`src/rtl/dp_constants.sv`:
```
// Shared debug-port constants: DR select encodings and default IR opcodes.
package dp_constants;

  typedef logic [3:0] sel_t;

  localparam sel_t SEL_BYPASS = 4'b0001;
  localparam sel_t SEL_IDCODE = 4'b0010;
  localparam sel_t SEL_DTMCS  = 4'b0100;
  localparam sel_t SEL_DMI    = 4'b1000;

  localparam int         IR_LEN_DEF = 5;
  localparam logic [4:0] IDCODE_C   = 5'h01;
  localparam logic [4:0] DTMCS_C    = 5'h10;
  localparam logic [4:0] DMI_C      = 5'h11;
  localparam logic [4:0] RSV_LO     = 5'h12;
  localparam logic [4:0] RSV_HI     = 5'h17;
  localparam logic [1:0] IR_CAPTURE = 2'b01;

endpackage

```
`src/rtl/dp_ir_sel_dec.sv`:
```
// Combinational decode of an IR code into a DR select and invalid flag.
module dp_ir_sel_dec
  import dp_constants::*;
#(
  parameter int                IR_LEN   = IR_LEN_DEF,
  parameter logic [IR_LEN-1:0] IDCODE_C = IR_LEN'(dp_constants::IDCODE_C),
  parameter logic [IR_LEN-1:0] DTMCS_C  = IR_LEN'(dp_constants::DTMCS_C),
  parameter logic [IR_LEN-1:0] DMI_C    = IR_LEN'(dp_constants::DMI_C),
  parameter logic [IR_LEN-1:0] RSV_LO   = IR_LEN'(dp_constants::RSV_LO),
  parameter logic [IR_LEN-1:0] RSV_HI   = IR_LEN'(dp_constants::RSV_HI)
) (
  input  logic [IR_LEN-1:0] code,
  output logic [3:0]        sel,
  output logic              invalid
);

  logic hit_id;
  logic hit_dt;
  logic hit_dmi;
  logic hit_byp;
  logic byp_raw;

  // Hits are masked into a one-hot set so earlier codes win on overlap.
  assign byp_raw = (code == '0) || (&code) ||
                   ((code >= RSV_LO) && (code <= RSV_HI));
  assign hit_id  = (code == IDCODE_C);
  assign hit_dt  = (code == DTMCS_C) && !hit_id;
  assign hit_dmi = (code == DMI_C) && !hit_id && !hit_dt;
  assign hit_byp = byp_raw && !(hit_id || hit_dt || hit_dmi);

  always_comb begin
    sel     = SEL_IDCODE;
    invalid = 1'b0;
    unique case (1'b1)
      hit_id:  sel = SEL_IDCODE;
      hit_dt:  sel = SEL_DTMCS;
      hit_dmi: sel = SEL_DMI;
      hit_byp: sel = SEL_BYPASS;
      default: begin
        sel     = SEL_IDCODE;
        invalid = 1'b1;
      end
    endcase
  end

endmodule

```
`src/rtl/dp_ir_reg.sv`:
```
// JTAG instruction register: capture/shift/update chain, latch and
// registered DR select decode with sticky invalid flag.
module dp_ir_reg
  import dp_constants::*;
#(
  parameter int                IR_LEN   = IR_LEN_DEF,
  parameter logic [IR_LEN-1:0] IDCODE_C = IR_LEN'(dp_constants::IDCODE_C),
  parameter logic [IR_LEN-1:0] DTMCS_C  = IR_LEN'(dp_constants::DTMCS_C),
  parameter logic [IR_LEN-1:0] DMI_C    = IR_LEN'(dp_constants::DMI_C),
  parameter logic [IR_LEN-1:0] RSV_LO   = IR_LEN'(dp_constants::RSV_LO),
  parameter logic [IR_LEN-1:0] RSV_HI   = IR_LEN'(dp_constants::RSV_HI)
) (
  input  logic              tck,
  input  logic              trst,
  input  logic              tlr,
  input  logic              capture_ir,
  input  logic              shift_ir,
  input  logic              update_ir,
  input  logic              tdi,
  output logic              ir_tdo,
  output logic [IR_LEN-1:0] ir_value,
  output logic [3:0]        bsr_sel,
  output logic              ir_upd,
  output logic              ir_invalid
);

  localparam logic [IR_LEN-1:0] CAP = IR_LEN'(IR_CAPTURE);

  logic [IR_LEN-1:0] sr;
  logic [3:0]        dec_sel;
  logic              dec_bad;

  dp_ir_sel_dec #(
    .IR_LEN   (IR_LEN),
    .IDCODE_C (IDCODE_C),
    .DTMCS_C  (DTMCS_C),
    .DMI_C    (DMI_C),
    .RSV_LO   (RSV_LO),
    .RSV_HI   (RSV_HI)
  ) u_dec (
    .code    (sr),
    .sel     (dec_sel),
    .invalid (dec_bad)
  );

  assign ir_tdo = sr[0];

  // TLR behaves like trst: any partial scan is discarded.
  always_ff @(posedge tck) begin
    if (trst || tlr) begin
      sr         <= CAP;
      ir_value   <= IDCODE_C;
      bsr_sel    <= SEL_IDCODE;
      ir_upd     <= 1'b0;
      ir_invalid <= 1'b0;
    end else begin
      ir_upd <= update_ir;
      if (update_ir) begin
        ir_value <= sr;
        bsr_sel  <= dec_sel;
        if (dec_bad) ir_invalid <= 1'b1;
      end else if (capture_ir) begin
        sr <= CAP;
      end else if (shift_ir) begin
        sr <= {tdi, sr[IR_LEN-1:1]};
      end
    end
  end

endmodule
```
`config.mk`:
```
export PLATFORM = asap7
export DESIGN_NAME = dp_ir_reg
export DESIGN_NICKNAME = d
export VERILOG_FILES = /design/src/rtl/dp_constants.sv /design/src/rtl/dp_ir_sel_dec.sv /design/src/rtl/dp_ir_reg.sv
export SDC_FILE = /design/constraint.sdc
export NUM_CORES = 1
export LEC_CHECK = 0
export ABC_AREA = 1
export BUFFER_PORTS_ARGS = -buffer_cell BUFx4_ASAP7_75t_R
export CORE_UTILIZATION = 30
export CORNER = WC
export DETAILED_ROUTE_END_ITERATION = 10
export PLACE_DENSITY = 0.57
export SLEW_MARGIN = 20
export SYNTH_ARGS = -nofsm -noshare
export SYNTH_HDL_FRONTEND = slang
export SYNTH_SLANG_ARGS = --single-unit
```
`constraint.sdc`:
```
# times in ps, capacitances in fF
create_clock -name tck -period 809 [get_ports tck]
set_input_delay 40.45 -clock tck [delete_from_list [all_inputs] [get_ports tck]]
set_output_delay 40.45 -clock tck [all_outputs]
set_load 2 [all_outputs]
```
==> summary.txt, run 1 <==
Logic synthesis
  • Syn Std Cell Area: 11.8 µm²
  • Post-Syn Area per Cell: 0.124 µm²
  • Syn Nets: 102
  • Yosys cell types: 18
  • Yosys warnings: 1
  • Ranking of synthesized cells by area: DFFHQNx1, OA21x2, AO21x1
  • Synth top area share: 0.396
  • Register area share after synthesis: 0.396
  • Mapped Cells: 95
  • Yosys reg bits: 16
  • Largest area contributor in the netlist: DFFHQNx1

Finish
  • Final antenna diode count: 0
  • Final Instance Area: 14.2 µm²
  • Most frequent cells in the layout: INVx1, BUFx4, DFFHQNx1, OA21x2, AO21x1
  • Commonest non-fill, non-tap cell in the layout: INVx1
  • Layout area overhead: 20.8%
  • Fraction of layout cells with a size suffix above 1: 0.398
  • Nets: 117

Route
  • Pre-antenna DRT Iters: 2
  • Wire length per cell: 1.14 µm
  • Vias: 745
  • Final ANT Viol Nets: 0
  • Drc violations: 0
  • Routed WL: 174 µm
  • Initial DRC Count: 8
  • DR vias/cell: 4.90

STA
  • Final Cycle Share: 0.361
  • Slew Limit Fails: 0
  • Final hold violation count: 0
  • Fin Setup TNS: 0 ps
  • Worst Skew: 3.68 ps
  • Minimum clock period: 292 ps
  • Fmax: 3.43 GHz
  • Slew HR: 0.572
  • Worst Tran Pin Value: 137 ps
  • RSZ-0062 raised after global routing: false
  • Final setup viols: 0

Clock tree
  • H-tree depth: 1
  • TritonCTS clock tree: done
  • Clk sinks: 16
  • Cts bufs inserted: 3
  • Post-CTS Setup Bufs: 0
  • Clock latency on the worst-skew pair: 62 ps
  • Clk slew on worst S/H paths: 41 ps
  • Post-cts repair resize count: 0
  • Clock tree buffer depth: 2
  • Hold Buf Count CTS: 0
  • Root Buffer: BUFx2

Pwr
  • Max IR drop VDD: 0.502 mV
  • Clock share of power: 0.241
  • Combinational share of power: 0.187
  • P_leak: 183 nW
  • NetSw: 0.00887 mW
  • Switching part of the total: 0.259
  • Pwr Density: 2410 nW/µm²
  • Sequential Power Share: 0.573
  • Internal power: 0.0252 mW

Floorplanning
  • Starting Density: 0.319
  • Die area: 68.3 µm²
  • Die width: 8.27 µm
  • # rows: 22
  • Placeable Area: 36.9 µm²
  • Die Ht: 8.27 µm
  • Num ports: 19

Critical path
  • Critical Setup Path Class: reg -> reg
  • Critical Path RT: 851 ps
  • Worst setup EP type: register
  • Crit path launch type: register
  • Crit Path Max Fanout: 4
  • WP data arrival: 334 ps

Global routing
  • Number of global-route vias before repair: 698
  • Largest net degree at the start of global routing: 15
  • First-pass GRT wire length: 294 µm
  • Total congestion overflow: 0
  • Total GRT Usage: 0.0346

Placement
  • Detailed Place HPWL: 139 µm
  • Dpl cell area: 14.0 µm²
  • RD Place Congestion: 0.498
  • IO Port Bufs: 18

Min path
  • Worst hold path class: in -> reg

Status
  • Outcome: completed

Run
  • Max_cap viols: 0
==> worst max-delay path, stage by stage, from the launching register on <==
cell and delay, ps:
DFFHQNx1 110, NAND2x1 51, NOR3x1 34, AOI21x1 35, NAND2x1 21, AOI21x1 18
==> metal layers <==
layer  vias to the layer above  GRT usage  wire length, µm
M1                         322          -                -
M2                         382     0.0739               80
M3                          32     0.0626               73
M4                           9     0.0258               15
M5                           0    0.00773                4
M6                           0          0                0
M7                           -          0                0
==> power groups by stage <==
stage | Sequential (mW) | Clock (mW) | Combinational, mW
finish | 0.0196 | 0.00825 | 0.00639
CTS | 0.0196 | 0.00843 | 0.00646
global route | 0.0196 | 0.00905 | 0.00675
detailed placement | 0.0204 | 0 | 0.00644
global placement | 0.0204 | 0 | 0.00645
floorplan | 0.0202 | 0 | 0.00518
==> worst paths after layout <==
path / from / end / slack (ps) / depth (start not counted)
worst max-delay path: sr[3] / ir_invalid / 517 / 5
worst min-delay path: update_ir / ir_upd / 37 / 2
worst max register to register: sr[3] / ir_invalid / 517 / 5
worst min register to register: ir_invalid / ir_invalid / 78 / 1
==> cells by family (layout without fill, tap and decap cells) <==
logic type | Yosys count | in the layout | share of synthesized area
buffers and inverters | 30 | 43 | 0.165
AOI/OAI and AO/OA | 31 | 31 | 0.270
DFF | 16 | 16 | 0.396
and+or+nand+nor | 18 | 18 | 0.170
==> sequential cells by signal, indices dropped and copies added, names as in the netlist <==
signal,cells
ir_invalid,1
ir_value,5
ir_upd,1
sr,5
bsr_sel,4
==> layout make-up <==
cell class                      instances  area, µm²
Clock buffer                            3      0.219
Inverter                               22       1.05
Fill cell                             191       22.7
Sequential cell                        16       4.67
Tap cell                               44       1.28
Multi-Input combinational cell         49       5.18
Timing Repair Buffer                   18       1.84
==> through the flow <==
step / setup WS, ps / hold slack (ps) / util / cells / power [mW]
2_1_floorplan: 532 / 47.4 / - / 95 / 0.0254
3_3_place_gp: 524 / 79.6 / 0.380 / 149 / 0.0268
3_5_place_dp: 521 / 79.7 / 0.380 / 149 / 0.0268
4_1_cts: 516 / 35.8 / 0.386 / 152 / 0.0345
5_1_grt: 503 / 35.3 / 0.386 / 152 / 0.0354
6_report: 517 / 37.0 / 0.386 / 152 / 0.0343
==> cell usage after synthesis <==
library cell,count
INVx1,20
INVx3,1
AO21x1,10
BUFx3,1
NOR3x1,4
BUFx2,3
OA211x2,5
NAND2x1,6
INVx5,1
AOI21x1,3
OA21x2,10
BUFx6f,4
NAND2x2,1
OAI21x1,3
AND2x2,4
NAND3x1,1
DFFHQNx1,16
NOR2x1,2
(Power assumes the default switching activity.)
==> run 2: changes to the inputs <==
--- a/config.mk
+++ b/config.mk
@@ -5,7 +5,7 @@
 export SDC_FILE = /design/constraint.sdc
 export NUM_CORES = 1
 export LEC_CHECK = 0
-export ABC_AREA = 1
+export ABC_AREA = 0
 export BUFFER_PORTS_ARGS = -buffer_cell BUFx4_ASAP7_75t_R
 export CORE_UTILIZATION = 30
 export CORNER = WC
==> constraint.sdc (replaced) <==
# times in ps, capacitances in fF
create_clock -name tck -period 269 [get_ports tck]
set_input_delay 13.45 -clock tck [delete_from_list [all_inputs] [get_ports tck]]
set_output_delay 13.45 -clock tck [all_outputs]
set_load 2 [all_outputs]
==> run 2 against run 1 <==
- synthesized area shrank 4.5%
- critical path depth is 1 lower
- critical path type unchanged
- largest cell class unchanged
- the flow now finishes with violations (setup timing)
- non-clock buffer count rose by 16
==> summary.txt, run 2 <==
Route
  • Initial DRC Count: 13
  • Final ANT Viol Nets: 0
  • Vias: 796
  • Drc violations: 0
  • DR vias/cell: 4.88
  • Pre-antenna DRT Iters: 2
  • M4 wire length: 16 µm
  • Wire length per cell: 1.17 µm
  • M3 WL: 92 µm
  • M2 wire length: 72 µm
  • Routed WL: 190 µm

Logic synthesis
  • Ranking of synthesized cells by area: DFFHQNx1, INVx1, NAND2x1
  • Post-Syn Area per Cell: 0.124 µm²
  • Fraction of registers with async set/reset: 0
  • Yosys cell types: 22
  • Synth top cells by count: DFFHQNx1, INVx1, NAND2x1
  • Register area share after synthesis: 0.415
  • Mapped Cells: 91
  • Synth Flop Type: DFFHQNx1
  • Yosys warnings: 1
  • Largest area contributor in the netlist: DFFHQNx1
  • Yosys reg bits: 16
  • Synth top area share: 0.415
  • Syn Nets: 98
  • Syn Std Cell Area: 11.3 µm²

Pwr
  • Max IR drop VDD: 1.70 mV
  • Combinational share of power: 0.130
  • Pwr Density: 6750 nW/µm²
  • Internal power: 0.0772 mW
  • Sequential Power Share: 0.556
  • NetSw: 0.0243 mW
  • Clock share of power: 0.314
  • Switching part of the total: 0.239
  • P_leak: 218 nW

Critical path
  • CP max-delay cell: DFFHQNx1
  • WP buf/inv: 0
  • R2r worst-path depth: 4
  • Cell count along the critical path: 4
  • Critical Path RT: 331 ps
  • Delay-heaviest family, CP: simple AND/OR/NAND/NOR gates
  • Largest stage delay, worst path: 95 ps
  • Reg2Reg Setup Slack: -9 ps
  • Worst r2r src: sr[1]
  • Crit path launch type: register
  • WP data arrival: 340 ps
  • Crit Path Max Fanout: 3
  • Worst setup EP type: register
  • Critical Setup Path Class: reg -> reg
  • Reg-to-Reg End: bsr_sel[1]
  • Worst setup path start: sr[1]
  • Cell chain of the critical path: OR3x1 > NAND2x1 > AOI211x1 > OR4x2

Clock tree
  • Cts bufs inserted: 3
  • TritonCTS clock tree: done
  • Clock tree buffer depth: 2
  • Clk slew on worst S/H paths: 45 ps
  • H-tree depth: 1
  • Root Buffer: BUFx2
  • Clk sinks: 16
  • Clock latency on the worst-skew pair: 65 ps

Floorplanning
  • # rows: 22
  • Num ports: 19
  • Placeable Area: 35.9 µm²
  • Die width: 8.13 µm
  • Starting Density: 0.313
  • Die Ht: 8.13 µm
  • Die area: 66.0 µm²

Status
  • Failing checks: setup timing
  • Outcome: finished, violations left

Finish
  • Largest registers: ir_value: 5 flops, sr: 5 flops, bsr_sel: 4 flops
  • Nets: 127
  • Most frequent cells in the layout: BUFx2, BUFx4, INVx1, DFFHQNx1, NAND2x1
  • Final antenna diode count: 0
  • Layout area overhead: 33.9%
  • Fraction of layout cells with a size suffix above 1: 0.513

Placement
  • Detailed Place HPWL: 146 µm
  • IO Port Bufs: 18
  • RD Place Congestion: 0.457

STA
  • Worst Skew: 5.33 ps
  • Final setup viols: 4
  • Fin Hold WS: 11.1 ps
  • Final hold violation count: 0
  • RSZ-0062 raised after global routing: true
  • Fin Setup TNS: -17.7 ps
  • Minimum clock period: 278 ps
  • Slew Limit Fails: 0
  • Fmax: 3.60 GHz
  • Final Cycle Share: 1.03
  • Worst Tran Pin Value: 86.0 ps
  • Setup WS post-layout: -8.73 ps
  • Slew HR: 0.731

Run
  • Max_cap viols: 0

Min path
  • Hold Crit Start: update_ir
  • Hold EP: ir_value[0]
  • Worst hold path class: in -> reg
  • WHS Path Cells: 4

Global routing
  • Number of global-route vias before repair: 731
  • First-pass GRT wire length: 319 µm
  • Total GRT Usage: 0.0382
  • Largest net degree at the start of global routing: 17
  • Total congestion overflow: 0
==> run 2: cell types whose count changed after synthesis, moves of 3 or more <==
| cell | delta |
|---|---|
| AO21x1 | -7 |
| NOR3x1 | -4 |
| OR3x1 | +4 |
| OAI22x1 | +3 |
| INVx1 | -4 |
| OAI21x1 | -3 |
| BUFx2 | +3 |
| NOR2x1 | +3 |
| OA21x2 | -4 |
==> run 2: worst max path at each step <==
| stage | to | slack (ps) |
|---|---|---|
| after floorplan | ir_invalid | -37 |
| after global placement | bsr_sel[1] | -5 |
| after detailed placement | bsr_sel[1] | -12 |
| after CTS | bsr_sel[1] | -10 |
| after global routing | bsr_sel[1] | -15 |
| final | bsr_sel[1] | -9 |
==> run 2: cells by family after synthesis <==
family / share of synthesized area
flip-flops: 0.415
buffers and inverters: 0.162
AO/OA/AOI/OAI: 0.207
AND/OR/NAND/NOR: 0.216
==> run 2: routing by layer <==
metal  part of all wire  up-vias  global-route usage
M2                 0.38      409              0.0790
M6                    0        0                   0
M4                0.084       12              0.0144
M7                    0        -                   0
M5                0.042        0              0.0223
M3                 0.48       34              0.0719
M1                    -      341                   -
==> run 2: power groups by stage <==
stage	registers, mW	clock network [mW]	logic (mW)
after CTS	0.0566	0.0321	0.0128
after global routing	0.0566	0.0340	0.0139
final	0.0566	0.0319	0.0132
after floorplan	0.0589	0	0.00935
after detailed placement	0.0589	0	0.0127
after global placement	0.0589	0	0.0127
==> run 2: worst reg2reg max path, stage by stage (launching register included) <==
cell and delay [ps]:
DFFHQNx1 95, OR3x1 57, NAND2x1 22, AOI211x1 34
OR4x2 68
==> run 2: stage by stage <==
| stage | power [mW] | setup WS (ps) | instance area [µm²] | util | cells |
|---|---|---|---|---|---|
| 4_1_cts | 0.101 | -10.4 | 14.8 | 0.412 | 160 |
| 3_3_place_gp | 0.0716 | -4.79 | 14.2 | 0.397 | 153 |
| 2_1_floorplan | 0.0683 | -36.9 | 11.3 | - | 91 |
| 6_report | 0.102 | -8.73 | 15.1 | 0.420 | 163 |
| 3_5_place_dp | 0.0717 | -11.8 | 14.2 | 0.397 | 153 |
| 5_1_grt | 0.104 | -15.2 | 15.1 | 0.420 | 163 |
==> run 2: repair_timing <==
action | 4_1_cts | 5_1_grt
gates resized for setup | 1 | 3
hold buffers | 0 | 2
setup buffers | 3 | 1
endpoints found under the setup margin | 4 | 5
pin swaps | 7 | 2
endpoints found under the hold margin | 0 | 1
==> run 2: area by class of cell <==
cell class	instances	area (µm²)
sequential	16	4.67
clock buffer	4	0.335
multi-input combinational	47	4.83
tap	44	1.28
timing repair buffer	34	3.08
inverter	18	0.889
fill	192	20.8
==> run 3: changes to the inputs <==
--- a/config.mk
+++ b/config.mk
@@ -7,10 +7,10 @@
 export LEC_CHECK = 0
 export ABC_AREA = 0
 export BUFFER_PORTS_ARGS = -buffer_cell BUFx4_ASAP7_75t_R
-export CORE_UTILIZATION = 30
+export CORE_UTILIZATION = 53
 export CORNER = WC
 export DETAILED_ROUTE_END_ITERATION = 10
-export PLACE_DENSITY = 0.57
+export PLACE_DENSITY = 0.85
 export SLEW_MARGIN = 20
 export SYNTH_ARGS = -nofsm -noshare
 export SYNTH_HDL_FRONTEND = slang
==> run 3 against run 2 <==
- first-iteration DRC count down 23%
- critical path type unchanged
- via count is 1.5% lower
- design area down 3.4%
- combinational power barely moved
- largest power group unchanged
- the flow still finishes with violations (setup timing)
- worst setup slack worse by 1.5 ps
- worst hold slack better by 0.17 ps
- wire length fell by 1.1%
==> summary.txt, run 3 (synthesis results as in run 2) <==
Finish
  • Layout Utilization: 0.743
  • Final antenna diode count: 0
  • Most frequent cells in the layout: BUFx4, INVx1, DFFHQNx1, BUFx2, NAND2x1
  • Finished Layout Cells: 149
  • Largest registers: ir_value: 5 flops, sr: 5 flops, bsr_sel: 4 flops
  • Commonest non-fill, non-tap cell in the layout: BUFx4
  • Nets: 125
  • Layout area overhead: 29.4%
  • Fraction of layout cells with a size suffix above 1: 0.504

Placement
  • Detailed Place HPWL: 148 µm
  • Post-Place Cells: 142
  • RD Place Congestion: 0.506
  • IO Port Bufs: 18

Pwr
  • Pwr Density: 6970 nW/µm²
  • Max IR drop VDD: 2.74 mV
  • P_leak: 215 nW

Floorplanning
  • Die area: 43.7 µm²
  • Die Ht: 6.61 µm
  • Placeable Area: 19.6 µm²
  • Die width: 6.61 µm
  • Starting Density: 0.574
  • # rows: 16
  • Num ports: 19

Critical path
  • Critical Setup Path Class: reg -> reg
  • WP data arrival: 342 ps
  • Cell chain of the critical path: OR3x1 > NAND2x1 > AOI211x1 > OR4x2
  • CP max-delay cell: DFFHQNx1
  • WP buf/inv: 0
  • Delay-heaviest family, CP: simple AND/OR/NAND/NOR gates
  • Crit Path Max Fanout: 3
  • Critical Path RT: 332 ps
  • Crit path launch type: register
  • Worst setup path start: sr[2]
  • Worst r2r src: sr[2]
  • Largest stage delay, worst path: 98 ps
  • Worst setup EP type: register

Status
  • Failing checks: setup timing
  • Outcome: finished, violations left

Clock tree
  • Clk sinks: 16
  • TritonCTS clock tree: done
  • Clock tree buffer depth: 2
  • Root Buffer: BUFx2
  • Clk slew on worst S/H paths: 45 ps
  • Cts bufs inserted: 3
  • Clock latency on the worst-skew pair: 65 ps
  • H-tree depth: 1

Global routing
  • Total congestion overflow: 0
  • Total GRT Usage: 0.0613
  • Number of global-route vias before repair: 825
  • Largest net degree at the start of global routing: 16
  • First-pass GRT wire length: 331 µm

Min path
  • Worst hold path class: in -> reg
  • Hold Crit Start: update_ir

Route
  • Vias: 784
  • Pre-antenna DRT Iters: 2
  • Wire length per cell: 1.26 µm
  • Routed WL: 188 µm
  • Initial DRC Count: 10
  • Drc violations: 0
  • Final ANT Viol Nets: 0
  • DR vias/cell: 5.26

STA
  • Minimum clock period: 279 ps
  • Fmax: 3.58 GHz
  • Slew HR: 0.628
  • Worst Tran Pin Value: 119 ps
  • RSZ-0062 raised after global routing: true
  • Slew Limit Fails: 0
  • Setup WS post-layout: -10.3 ps
  • Final Cycle Share: 1.04
  • Final setup viols: 3
  • Final hold violation count: 0
  • Worst Skew: 4.93 ps

Run
  • Max_cap viols: 0
==> run 3: layer usage <==
metal / vias up / global-route usage / wire [µm]
M1: 337 / - / -
M2: 389 / 0.118 / 69
M3: 46 / 0.124 / 90
M4: 12 / 0.0245 / 16
M5: 0 / 0.0341 / 11
M6: 0 / 0 / 0
M7: - / 0 / 0
==> run 3: area by class of cell <==
type / count / area (µm²)
fillers: 96 / 5.03
flip-flops and latches: 16 / 4.67
inverters: 18 / 0.875
clock buffers: 4 / 0.335
repair buffers: 32 / 2.93
well taps: 32 / 0.933
multi-input cells: 47 / 4.83
==> run 3: stage by stage <==
stage	TNS [ps]	cell area, µm²	setup slack (ps)	hold WS (ps)	power, mW
detailed placement	-17.2	13.9	-14.0	72.1	0.0715
CTS	-28.8	14.6	-18.6	0.281	0.102
floorplan	-90.0	11.3	-36.9	36.7	0.0683
global placement	-5.38	13.9	-5.38	72.1	0.0714
global route	-37.9	14.6	-18.7	8.82	0.104
finish	-15.2	14.6	-10.3	11.3	0.102
==> run 3: final timing paths <==
check	cells past startpoint	slack [ps]	endpoint
worst max-delay path	4	-10	bsr_sel[1]
worst min register to register	2	96	ir_value[0]
worst max register to register	4	-10	bsr_sel[1]
worst min-delay path	4	11	ir_value[0]
==> run 3: timing repair <==
action                                 CTS  global route
pin swaps                                6             4
setup endpoints to repair                4             4
hold buffers                             1             1
gates resized for setup                  4             1
setup buffers                            2             1
endpoints found under the hold margin    1             2
==> run 3: report_power, final <==
part / switching (mW) / internal [mW]
Combinational: 0.00619 / 0.00670
Sequential: 0.000379 / 0.0562
Clock: 0.0177 / 0.0142
Total: 0.0243 / 0.0771
==> run 3: tightest hold or removal path, cell delays in order <==
cell and delay [ps]:
BUFx4 39, INVx5 13, AO21x1 25, NAND2x1 10
